<file path="src/rtl/alu_share_arbiter.sv">
// Round-robin arbiter that shares one ALU between the main datapath (port 0)
// and the address/branch helper (port 1), with valid/ready request and response.
module alu_share_arbiter #(
    parameter int WIDTH   = 32,
    parameter int OP_W    = 4,
    parameter int ALU_LAT = 1
) (
    input  logic                 clk,
    input  logic                 reset,
    input  logic [1:0]           req_valid,
    output logic [1:0]           req_ready,
    input  logic [2*WIDTH-1:0]   req_a,
    input  logic [2*WIDTH-1:0]   req_rd2,
    input  logic [2*WIDTH-1:0]   req_imm,
    input  logic [1:0]           req_src,
    input  logic [2*OP_W-1:0]    req_op,
    output logic [1:0]           rsp_valid,
    input  logic [1:0]           rsp_ready,
    output logic [WIDTH-1:0]     rsp_data,
    output logic                 rsp_zero,
    output logic [WIDTH-1:0]     alu_a,
    output logic [WIDTH-1:0]     alu_rd2,
    output logic [WIDTH-1:0]     alu_imm,
    output logic                 alu_src,
    output logic [OP_W-1:0]      alu_op,
    input  logic [WIDTH-1:0]     alu_result,
    input  logic                 alu_zero,
    output logic                 busy
);

    typedef enum logic [1:0] {IDLE, EXEC, RESP} state_t;

    localparam logic [3:0] CNT_LAST = 4'(ALU_LAT - 1);

    state_t           state, state_nxt;
    logic             grant, last_grant, pick;
    logic [3:0]       cnt;
    logic [WIDTH-1:0] a_q, rd2_q, imm_q;
    logic             src_q;
    logic [OP_W-1:0]  op_q;

    // NOTE: every always_comb output gets a default first so no path infers a latch.
    always_comb begin
        state_nxt = state;
        req_ready = 2'b00;
        rsp_valid = 2'b00;
        pick      = (req_valid == 2'b11) ? ~last_grant : req_valid[1];
        case (state)
            IDLE: begin
                if (|req_valid) begin
                    req_ready[pick] = 1'b1;
                    state_nxt       = EXEC;
                end
            end
            EXEC: begin
                if (cnt == CNT_LAST) state_nxt = RESP;
            end
            RESP: begin
                rsp_valid[grant] = 1'b1;
                if (rsp_ready[grant]) state_nxt = IDLE;
            end
            default: state_nxt = IDLE;
        endcase
    end

    // NOTE: sequential state uses non-blocking assignments so all registers update together.
    always_ff @(posedge clk or posedge reset) begin
        if (reset) begin
            state      <= IDLE;
            grant      <= 1'b0;
            last_grant <= 1'b1;
            cnt        <= 4'd0;
            a_q        <= '0;
            rd2_q      <= '0;
            imm_q      <= '0;
            src_q      <= 1'b0;
            op_q       <= '0;
            rsp_data   <= '0;
            rsp_zero   <= 1'b0;
        end else begin
            state <= state_nxt;
            case (state)
                IDLE: begin
                    if (|req_valid) begin
                        grant <= pick;
                        cnt   <= 4'd0;
                        a_q   <= pick ? req_a[2*WIDTH-1:WIDTH]   : req_a[WIDTH-1:0];
                        rd2_q <= pick ? req_rd2[2*WIDTH-1:WIDTH] : req_rd2[WIDTH-1:0];
                        imm_q <= pick ? req_imm[2*WIDTH-1:WIDTH] : req_imm[WIDTH-1:0];
                        src_q <= pick ? req_src[1]               : req_src[0];
                        op_q  <= pick ? req_op[2*OP_W-1:OP_W]    : req_op[OP_W-1:0];
                    end
                end
                EXEC: begin
                    cnt <= cnt + 4'd1;
                    if (cnt == CNT_LAST) begin
                        rsp_data <= alu_result;
                        rsp_zero <= alu_zero;
                    end
                end
                RESP: begin
                    if (rsp_ready[grant]) last_grant <= grant;
                end
                default: ;
            endcase
        end
    end

    // Operand registers feed the ALU directly, so the ALU inputs never glitch.
    assign alu_a   = a_q;
    assign alu_rd2 = rd2_q;
    assign alu_imm = imm_q;
    assign alu_src = src_q;
    assign alu_op  = op_q;
    assign busy    = (state != IDLE);

endmodule

</file>
<file path="config.mk">
export PLATFORM = asap7
export DESIGN_NAME = alu_share_arbiter
export DESIGN_NICKNAME = d
export VERILOG_FILES = /design/src/rtl/alu_share_arbiter.sv
export SDC_FILE = /design/constraint.sdc
export NUM_CORES = 1
export LEC_CHECK = 0
export BUFFER_PORTS_ARGS = -buffer_cell BUFx2_ASAP7_75t_R
export CORE_UTILIZATION = 51
export CORNER = WC
export DETAILED_ROUTE_END_ITERATION = 8
export PLACE_DENSITY = 0.88
export SLEW_MARGIN = 20
export SYNTH_ARGS = -nofsm -noshare
export SYNTH_HDL_FRONTEND = slang
export SYNTH_SLANG_ARGS = --single-unit
</file>
<file path="constraint.sdc">
# times in ps, capacitances in fF
create_clock -name clk -period 1640 [get_ports clk]
set_input_delay 328 -clock clk [delete_from_list [all_inputs] [get_ports clk]]
set_output_delay 328 -clock clk [all_outputs]
set_load 5 [all_outputs]
</file>
# Yosys cells after proc, flatten, opt, wreduce, memory -nomap -nowiden
# Cells that the tools add are included.
[classes]
order_cmp = 4
div = 0
mul = 0
mux = 21
reduce_logical = 12
n_eq_ne = 6
bitwise = 1
shifts = 0
addsub = 1
[op_table]
columns = ["operator", "count"]
rows = [
  ["32-bit two-way mux", 3],
  ["2-bit two-way mux", 6],
  ["4-bit two-way mux", 2],
  ["4-bit case mux with 2 select lines", 1],
  ["2-bit AND reduction", 4],
  ["1-bit two-way mux", 6],
  ["2-bit != test (second input constant)", 3],
  ["2-bit case mux with 3 select lines", 1],
  ["4-bit by 1-bit adder with 4-bit output (second input constant)", 1],
  ["2-bit == test (second input constant)", 2],
  ["4-bit zero test", 1],
  ["1-bit by 2-bit < comparator with 1-bit output (second input constant)", 2],
  ["2-bit nonzero test", 2],
  ["3-bit AND reduction", 1],
  ["1-bit demux with 1-bit select", 2],
  ["2-bit by 1-bit == test with 1-bit output (second input constant)", 1],
  ["1-bit greater-or-equal comparator (second input constant)", 2],
  ["1-bit logical AND", 2],
  ["2-bit zero test", 1],
  ["2-bit OR reduction", 1],
  ["1-bit NOT", 1],
]
[totals]
wordCells = 56
mem_bits_rw = 0
mem_bits_ro = 0
in_bits = 241
mem_count = 0
out_inout_bits = 139
latchBits = 0
regBits = 142

# Logic depth before layout (Yosys ltp)
# Gate-level depths: netlist of run 1.
[logic_depth]
depth_word = 8
depth_mapped = 7
mapped_depth_nobuf = 4

# Worst setup path after synthesis of run 1
# OpenSTA, ideal clock, no wires.
[synth_timing]
path_type = "input-to-output"
from = "input req_valid[0]"
to = "output req_ready[1]"
slack_ps = 841.8
required_time_ps = 1312.0
arrival_time_ps = 470.2
stages = 4
n_path_buf = 2
cell_sequence = "INVx1 -> OA211x2 -> BUFx12f -> BUFx12f"
[synth_via]
elab_chain_len = 8
word_cells_on_any_way = 10
classes_between = "2 x order compare; 1 x eq/ne; 5 x mux; 2 x reduce/logical"
[synth_rtl]
columns = ["element", "line", "source"]
rows = [
  ["start: declaration", "10", "input logic [1:0] req_valid,"],
  ["2-bit == test", "47", "pick = (req_valid == 2'b11) ? ~last_grant : req_valid[1];"],
  ["1-bit two-way mux", "47", ""],
  ["1-bit by 2-bit < comparator with 1-bit output (implied by the code) / 1-bit greater-or-equal comparator (equally long branches)", "51", "req_ready[pick] = 1'b1;"],
  ["1-bit logical AND (implied by the code)", "51", ""],
  ["1-bit two-way mux (implied by the code)", "51", ""],
  ["1-bit demux with 1-bit select", "51", ""],
  ["2-bit two-way mux *", "50", "if (|req_valid) begin"],
  ["2-bit two-way mux *", "48", "case (state)"],
  ["end: declaration", "11", "output logic [1:0] req_ready,"],
]
# Every way passes the cells marked *; elsewhere a longest branch is shown, timed or not.

# Final worst setup path of run 1
# Ends and elaborated chain as after synthesis.

==> results of run 1 <==
## flip-flops by register name, summed over array words and instances (netlist names)
| signal | cells |
|---|---|
| cnt | 4 |
| alu_a | 32 |
| alu_rd2 | 32 |
| state | 2 |
| grant | 1 |
| alu_op | 4 |
| last_grant | 1 |
| rsp_data | 32 |
| alu_imm | 32 |
| alu_src | 1 |
| rsp_zero | 1 |
## cells by family after synthesis
kind of cell,Yosys count,synth area share
other,1,0.000456
DFF,142,0.561
and+or+nand+nor,49,0.0522
AOI/OAI and AO/OA,149,0.245
buffers and inverters,228,0.141
## metrics by stage
stage	util	setup slack (ps)	hold WS (ps)	instance area, um^2
after CTS	0.721	719	84.4	133
final	0.721	718	83.7	133
after global placement	0.692	723	84.0	128
after detailed placement	0.695	720	84.3	128
after floorplan	-	449	81.1	102
after global routing	0.721	712	87.1	133
## final cells by class
class | count | area (um^2) | area share
sequential | 142 | 53.8 | 0.405
timing repair buffer | 389 | 28.8 | 0.216
multi-input combinational | 198 | 28.5 | 0.215
inverter | 178 | 7.89 | 0.0593
tie | 142 | 6.21 | 0.0467
clock buffer | 21 | 3.79 | 0.0285
tap | 100 | 2.92 | 0.0219
clock inverter | 11 | 1.04 | 0.00779
## per-layer routing
metal	wire [um]	up-vias	track usage
M7	0	-	0
M6	0	0	0
M5	258	2	0.0737
M4	660	234	0.0992
M3	1290	990	0.259
M2	763	4308	0.280
M1	-	2886	-
## worst max-delay path, stage by stage
cell and delay, ps:
BUFx2 28, INVx1 20, OA211x2 124, BUFx2 81
## layout by cell type, fill, tap and decap left out, types with 2 or more instances in the layout
| master | instances |
|---|---|
| BUFx2 | 385 |
| INVx1 | 175 |
| DFFASRHQNx1 | 142 |
| TIEHIx1 | 142 |
| AO222x2 | 101 |
| AND4x1 | 36 |
| AOI21x1 | 34 |
| BUFx10 | 18 |
| AO21x1 | 5 |
| INVx3 | 4 |
| BUFx3 | 4 |
| INVx4 | 3 |
| AND3x1 | 3 |
| INVx5 | 3 |
| INVx6 | 3 |
| NOR2x1 | 2 |
| OA21x2 | 2 |
| AO31x2 | 2 |
## report_power, final
part / switching [mW] / leakage [nW] / total (mW) / internal [mW]
clock: 0.0336 / 93.9 / 0.0736 / 0.0399
sequential: 0.0180 / 340 / 0.157 / 0.139
combinational: 0.157 / 745 / 0.264 / 0.105
total: 0.209 / 1180 / 0.494 / 0.284
## worst min-delay path by stage
stage	start	end	slack [ps]	cells past startpoint
final	rsp_data[8]	rsp_data[8]	84	1
after global routing	rsp_data[25]	rsp_data[25]	87	1
after CTS	rsp_data[7]	rsp_data[7]	84	1
after detailed placement	rsp_data[20]	rsp_data[20]	84	1
after global placement	rsp_data[4]	rsp_data[4]	84	1
after floorplan	rsp_data[24]	rsp_data[24]	81	1
==> flow_summary_export.csv, run 1 <==
group,metric,value,unit
critical_path,crit_type,"input port to output pin",
critical_path,cp.required,1312,ps
critical_path,r2r-start,"state[0]",
floorplan,die_area,247,um^2
cts,post_cts.repair.setup_buffers,0,
logic_synthesis,synth.distinct_cells,30,
final_layout,drive_above_1_share,0.494,
power_and_ir_drop,p_per_area,3720,nW/um^2
cts,path_clk_slew,25,ps
logic_synthesis,yosysWarnings,1,
grt,grt.overflow.total,0,
cts,clock_latency,123,ps
timing,rsz0062_at_grt,"false",
final_layout,nNetsFinal,1309,
detailed_routing,wl,2.97,mm
hold_path,hold_class,"flip-flop to flip-flop",
grt,grt_pass1_wl,4.35,mm
final_layout,diodes,0,
cts,clock_sinks,142,
timing,fin_setup_tns,0,ps
cts,clock_path_buffers,2,
placement,dp_hpwl,2.31,mm
logic_synthesis,async_flop_share,1.00,
run,cap_viol_max_count,0,
final_layout,area_growth,38.7,%
logic_synthesis,synth_top_area_cell,"DFFASRHQNx1",
logic_synthesis,yosysSeqAreaShare,0.561,
critical_path,worstSetupEndpointType,"output pin",
logic_synthesis,synth_common_cells,"177 x INVx1, 142 x DFFASRHQNx1, 101 x AO222x2",
floorplan,io_pins,380,
critical_path,arrival,594,ps
logic_synthesis,synth_area_leaders,"DFFASRHQNx1 56%, AO222x2 18%, INVx1 8.1%",
final_layout,fill_cells,823,
cts,cts_root_buf,"BUFx4",
critical_path,endpoint,"req_ready[1]",
detailed_routing,drc,0,
grt,grt_max_degree,98,
detailed_routing,via_per_inst,7.13,
critical_path,start_kind,"input port",
critical_path,path_max_fanout,37,
detailed_routing,drt_iter0_markers,264,
critical_path,reg2reg_depth,5,
timing,fmax,1080,MHz
grt,grt_pass1_vias,7611,
critical_path,crit_start,"req_valid[0]",
outcome,status,"completed",
cts,hold_buffers,0,
logic_synthesis,avgSynthCellArea,0.169,um^2
floorplan,die_w,15.7,um
timing,hold_viol,0,
power_and_ir_drop,leakage,1180,nW
timing,relSlewSlack,0.261,
detailed_routing,vias,8420,
floorplan,die_h,15.7,um
cts,htreeDepth,4,
final_layout,layoutNonFillerInstCount,1181,
detailed_routing,antenna_left,0,
logic_synthesis,synth_cells,569,
placement,place_congestion,0.601,
floorplan,std_cell_rows,50,
power_and_ir_drop,vdd_ir_drop_max,1.30,mV
timing,fin_worst_skew,8.40,ps
logic_synthesis,synth-main-ff-cell,"DFFASRHQNx1",
cts,numCtsBuffers,17,
cts,post_cts_resized,0,
timing,fin_crit_sh,0.562,
logic_synthesis,syn-cell-area,95.9,um^2
floorplan,coreArea,184,um^2
logic_synthesis,netlist.area_leader.share,0.561,
detailed_routing,first_pass_iters,4,
critical_path,r2r_end,"alu_rd2[15]",
placement,place.port_buffers,379,
timing,fin_crit,922,ps
power_and_ir_drop,power.total,0.494,mW
placement,place_inst,1149,
timing,worstMarginPinSlew,237,ps
timing,slew_violations,0,
grt,grt_usage,0.143,
timing,final-setup-viol-count,0,
cts,cts_tree,"done",
logic_synthesis,synth_most_common_cell,"INVx1",
critical_path,r2r_slack,1051,ps
floorplan,initial_core_util,0.520,
detailed_routing,wire_per_inst,2.52,um
logic_synthesis,synth-seq-cells,142,
Power figures use the tool's default switching activity.
==> run 2, diff against run 1 <==
--- a/config.mk
+++ b/config.mk
@@ -6,10 +6,10 @@
 export NUM_CORES = 1
 export LEC_CHECK = 0
 export BUFFER_PORTS_ARGS = -buffer_cell BUFx2_ASAP7_75t_R
-export CORE_UTILIZATION = 51
+export CORE_UTILIZATION = 48
 export CORNER = WC
 export DETAILED_ROUTE_END_ITERATION = 8
-export PLACE_DENSITY = 0.88
+export PLACE_DENSITY = 0.84
 export SLEW_MARGIN = 20
 export SYNTH_ARGS = -nofsm -noshare
 export SYNTH_HDL_FRONTEND = slang
==> constraint.sdc (replaced) <==
# times in ps, capacitances in fF
create_clock -name clk -period 849 [get_ports clk]
set_input_delay 169.8 -clock clk [delete_from_list [all_inputs] [get_ports clk]]
set_output_delay 169.8 -clock clk [all_outputs]
set_load 5 [all_outputs]
==> flow_summary_export.csv, run 2 (synthesis results as in run 1) <==
group,metric,value,unit
placement,place_congestion,0.614,
timing,final-setup-viol-count,0,
critical_path,crit_type,"flip-flop to output pin",
final_layout,nNetsFinal,1308,
final_layout,diodes,0,
run,cap_viol_max_count,0,
hold_path,hold_class,"input port to flip-flop",
detailed_routing,wire_per_inst,2.41,um
detailed_routing,first_pass_iters,4,
detailed_routing,vias,8317,
floorplan,initial_core_util,0.485,
timing,fin_crit_sh,0.812,
outcome,status,"completed",
power_and_ir_drop,power.total,0.950,mW
grt,grt.overflow.total,0,
timing,worstMarginPinSlew,241,ps
placement,dp_hpwl,2.18,mm
critical_path,path_max_fanout,41,
power_and_ir_drop,vdd_ir_drop_max,2.14,mV
critical_path,critPathMostFrequentCell,"BUFx2",
floorplan,die_area,260,um^2
final_layout,layout_common_cells,"383 x BUFx2, 175 x INVx1, 142 x DFFASRHQNx1, 142 x TIEHIx1, 101 x AO222x2",
detailed_routing,wl,2.85,mm
critical_path,cp.required,679,ps
timing,fin_crit,690,ps
final_layout,area_growth,39.2,%
grt,grt_max_degree,102,
detailed_routing,drc,0,
cts,numCtsBuffers,17,
timing,hold_viol,0,
cts,post_cts.repair.setup_buffers,0,
cts,post_cts_resized,0,
cts,clock_sinks,142,
critical_path,crit_slowest_cell,"BUFx2",
timing,relSlewSlack,0.246,
floorplan,coreArea,198,um^2
grt,grt_pass1_wl,4.30,mm
critical_path,start_kind,"flip-flop",
cts,clock_latency,122,ps
timing,slew_violations,0,
final_layout,design_area,133,um^2
final_layout,final_common_cell,"BUFx2",
critical_path,arrival,520,ps
cts,htreeDepth,4,
cts,cts_tree,"done",
timing,rsz0062_at_grt,"false",
final_layout,fill_cells,980,
floorplan,die_w,16.1,um
grt,grt_usage,0.130,
grt,grt_pass1_vias,7611,
placement,place.port_buffers,379,
cts,path_clk_slew,26,ps
placement,place_area,128,um^2
power_and_ir_drop,leakage,1180,nW
cts,clock_path_buffers,2,
final_layout,drive_above_1_share,0.494,
detailed_routing,antenna_left,0,
floorplan,io_pins,380,
timing,fin_setup_tns,0,ps
cts,cts_root_buf,"BUFx4",
critical_path,slowest_delay,106,ps
critical_path,path_cells,"BUFx2, INVx1, AND3x1, BUFx2",
timing,fin_worst_skew,7.80,ps
critical_path,worstSetupEndpointType,"output pin",
floorplan,std_cell_rows,52,
timing,fmax,1450,MHz
detailed_routing,via_per_inst,7.02,
floorplan,die_h,16.1,um
cts,hold_buffers,0,
detailed_routing,drt_iter0_markers,240,
power_and_ir_drop,p_per_area,7120,nW/um^2
[run 2: through the flow]
step / setup WS [ps] / instances / util / hold slack (ps)
floorplan: 246 / 710 / - / 81.1
global placement: 276 / 1152 / 0.647 / 83.8
detailed placement: 274 / 1152 / 0.647 / 84.2
CTS: 156 / 1184 / 0.674 / 81.3
global route: 132 / 1184 / 0.674 / 75.7
finish: 159 / 1184 / 0.674 / 83.6
[run 2: cell type report]
class                           instances  area (um^2)  share of cell area
Clock buffer                           19         3.72              0.0279
Tap cell                              104         3.03              0.0227
Multi-Input combinational cell        198         28.5               0.214
Clock inverter                         13         1.71              0.0128
Timing Repair Buffer                  388         28.5               0.214
Tie cell                              142         6.21              0.0465
Inverter                              178         7.90              0.0592
Sequential cell                       142         53.8               0.403
[run 2: final timing paths]
kind | startpoint | to | slack, ps | depth (start not counted)
min reg2reg | rsp_data[8] | rsp_data[8] | 84 | 1
min | req_imm[50] | alu_imm[18] | 84 | 2
max reg2reg | state[0] | rsp_data[26] | 289 | 4
max in group asynchronous | reset | alu_a[19] | 536 | 3
max | state[1] | rsp_valid[0] | 159 | 4
min in group asynchronous | reset | alu_op[1] | 84 | 2
[run 2: metal layers]
| layer | global-route usage | wire, um | vias to the layer above |
|---|---|---|---|
| M1 | - | - | 2884 |
| M5 | 0.0625 | 233 | 0 |
| M7 | 0 | 0 | - |
| M2 | 0.270 | 809 | 4304 |
| M6 | 0 | 0 | 0 |
| M4 | 0.0831 | 577 | 226 |
| M3 | 0.235 | 1230 | 903 |
[run 2: report_power, final]
group,total (mW),switching (mW),internal [mW]
Sequential,0.303,0.0342,0.268
Combinational,0.502,0.301,0.200
Clock,0.146,0.0676,0.0783
[run 2: worst max-delay path: cells and delay by family (launching register included)]
kind | cells | cell delay [ps]
buffers and inverters | 3 | 238
flip-flops | 1 | 98
AND/OR/NAND/NOR | 1 | 55
==> run 3, diff against run 2 <==
==> constraint.sdc (replaced) <==
# times in ps, capacitances in fF
create_clock -name clk -period 640 [get_ports clk]
set_input_delay 128 -clock clk [delete_from_list [all_inputs] [get_ports clk]]
set_output_delay 128 -clock clk [all_outputs]
set_load 5 [all_outputs]
==> flow_summary_export.csv, run 3 (synthesis results as in run 1) <==
group,metric,value,unit
outcome,status,"completed",
critical_path,crit_type,"flip-flop to output pin",
detailed_routing,antenna_left,0,
final_layout,diodes,0,
final_layout,nNetsFinal,1312,
critical_path,crit_slowest_cell,"DFFASRHQNx1",
power_and_ir_drop,leakage,1180,nW
cts,htreeDepth,4,
critical_path,worstSetupEndpointType,"output pin",
grt,grt_max_degree,87,
detailed_routing,via_per_inst,6.97,
placement,dp_hpwl,2.21,mm
cts,post_cts.repair.setup_buffers,0,
floorplan,std_cell_rows,52,
critical_path,cp_num_buf_inv,1,
grt,grt_pass1_vias,7619,
timing,final-setup-viol-count,0,
grt,grt.overflow.total,0,
floorplan,die_h,16.1,um
placement,place.port_buffers,379,
final_layout,final_common_cell,"BUFx2",
final_layout,fill_cells,935,
power_and_ir_drop,p_per_area,9420,nW/um^2
floorplan,initial_core_util,0.485,
timing,fmax,1810,MHz
cts,clock_sinks,142,
timing,fin_worst_skew,7.83,ps
critical_path,cp.required,512,ps
timing,relSlewSlack,0.191,
floorplan,die_area,260,um^2
timing,fin_crit,552,ps
hold_path,hold_class,"input port to flip-flop",
floorplan,coreArea,198,um^2
cts,hold_buffers,0,
timing,fin_crit_sh,0.862,
run,cap_viol_max_count,0,
final_layout,layout_common_cells,"386 x BUFx2, 175 x INVx1, 142 x DFFASRHQNx1, 142 x TIEHIx1, 101 x AO222x2",
detailed_routing,drc,0,
placement,place_congestion,0.598,
timing,worstMarginPinSlew,259,ps
detailed_routing,vias,8282,
cts,cts_root_buf,"BUFx4",
power_and_ir_drop,vdd_ir_drop_max,2.80,mV
timing,hold_viol,0,
final_layout,layoutNonFillerInstCount,1188,
critical_path,path_max_fanout,8,
cts,cts_tree,"done",
timing,rsz0062_at_grt,"false",
cts,path_clk_slew,25,ps
timing,slew_violations,0,
detailed_routing,wire_per_inst,2.40,um
critical_path,path_cells,"AND2x4, OA211x2, BUFx2",
cts,numCtsBuffers,17,
detailed_routing,drt_iter0_markers,218,
placement,place_inst,1156,
critical_path,start_kind,"flip-flop",
critical_path,slowest_delay,135,ps
critical_path,cpLargestDelayFamily,"flip-flops",
cts,clock_latency,123,ps
critical_path,arrival,424,ps
cts,post_cts_resized,0,
floorplan,io_pins,380,
timing,fin_setup_tns,0,ps
final_layout,drive_above_1_share,0.495,
detailed_routing,wl,2.85,mm
floorplan,die_w,16.1,um
grt,grt_pass1_wl,4.28,mm
grt,grt_usage,0.130,
detailed_routing,first_pass_iters,4,
final_layout,area_growth,39.5,%
cts,clock_path_buffers,2,
[run 3: cell type report]
type	instances	area, um^2	area share
well taps	104	3.03	0.0227
clock buffers	19	3.65	0.0273
tie cells	142	6.21	0.0464
inverters	178	7.90	0.0591
flip-flops and latches	142	53.8	0.403
multi-input cells	198	28.5	0.213
repair buffers	392	28.9	0.216
clock inverters	13	1.72	0.0129
[run 3: worst paths after layout]
kind	from	end	slack, ps	cells past startpoint
max reg2reg	state[0]	alu_op[2]	140	5
min in group asynchronous	reset	alu_imm[5]	61	2
max in group asynchronous	reset	rsp_data[10]	411	3
min	req_imm[45]	alu_imm[13]	41	2
min reg2reg	rsp_data[2]	rsp_data[2]	83	1
max	state[0]	req_ready[1]	88	3
[run 3: metrics by stage]
step | power, mW | utilization | instance area [um^2] | setup slack (ps) | hold slack (ps)
final | 1.26 | 0.676 | 134 | 88.4 | 41.0
after global placement | 1.06 | 0.649 | 128 | 185 | 83.8
after floorplan | 0.926 | - | 102 | 79.2 | 81.1
after global routing | 1.30 | 0.676 | 134 | 73.8 | 33.8
after CTS | 1.26 | 0.676 | 134 | 83.2 | 39.0
after detailed placement | 1.07 | 0.649 | 128 | 180 | 84.2
[run 3: power breakdown]
group          leakage [nW]  switching (mW)  internal, mW
sequential              340          0.0452         0.356
clock                  96.7          0.0897         0.102
combinational           747           0.398         0.267
[run 3: per-layer routing]
| layer | wire (um) | up-vias | GRT usage | part of all wire |
|---|---|---|---|---|
| M7 | 0 | - | 0 | 0 |
| M6 | 0 | 0 | 0 | 0 |
| M5 | 264 | 2 | 0.0690 | 0.093 |
| M4 | 576 | 235 | 0.0842 | 0.20 |
| M3 | 1200 | 848 | 0.229 | 0.42 |
| M2 | 804 | 4305 | 0.270 | 0.28 |
| M1 | - | 2892 | - | - |
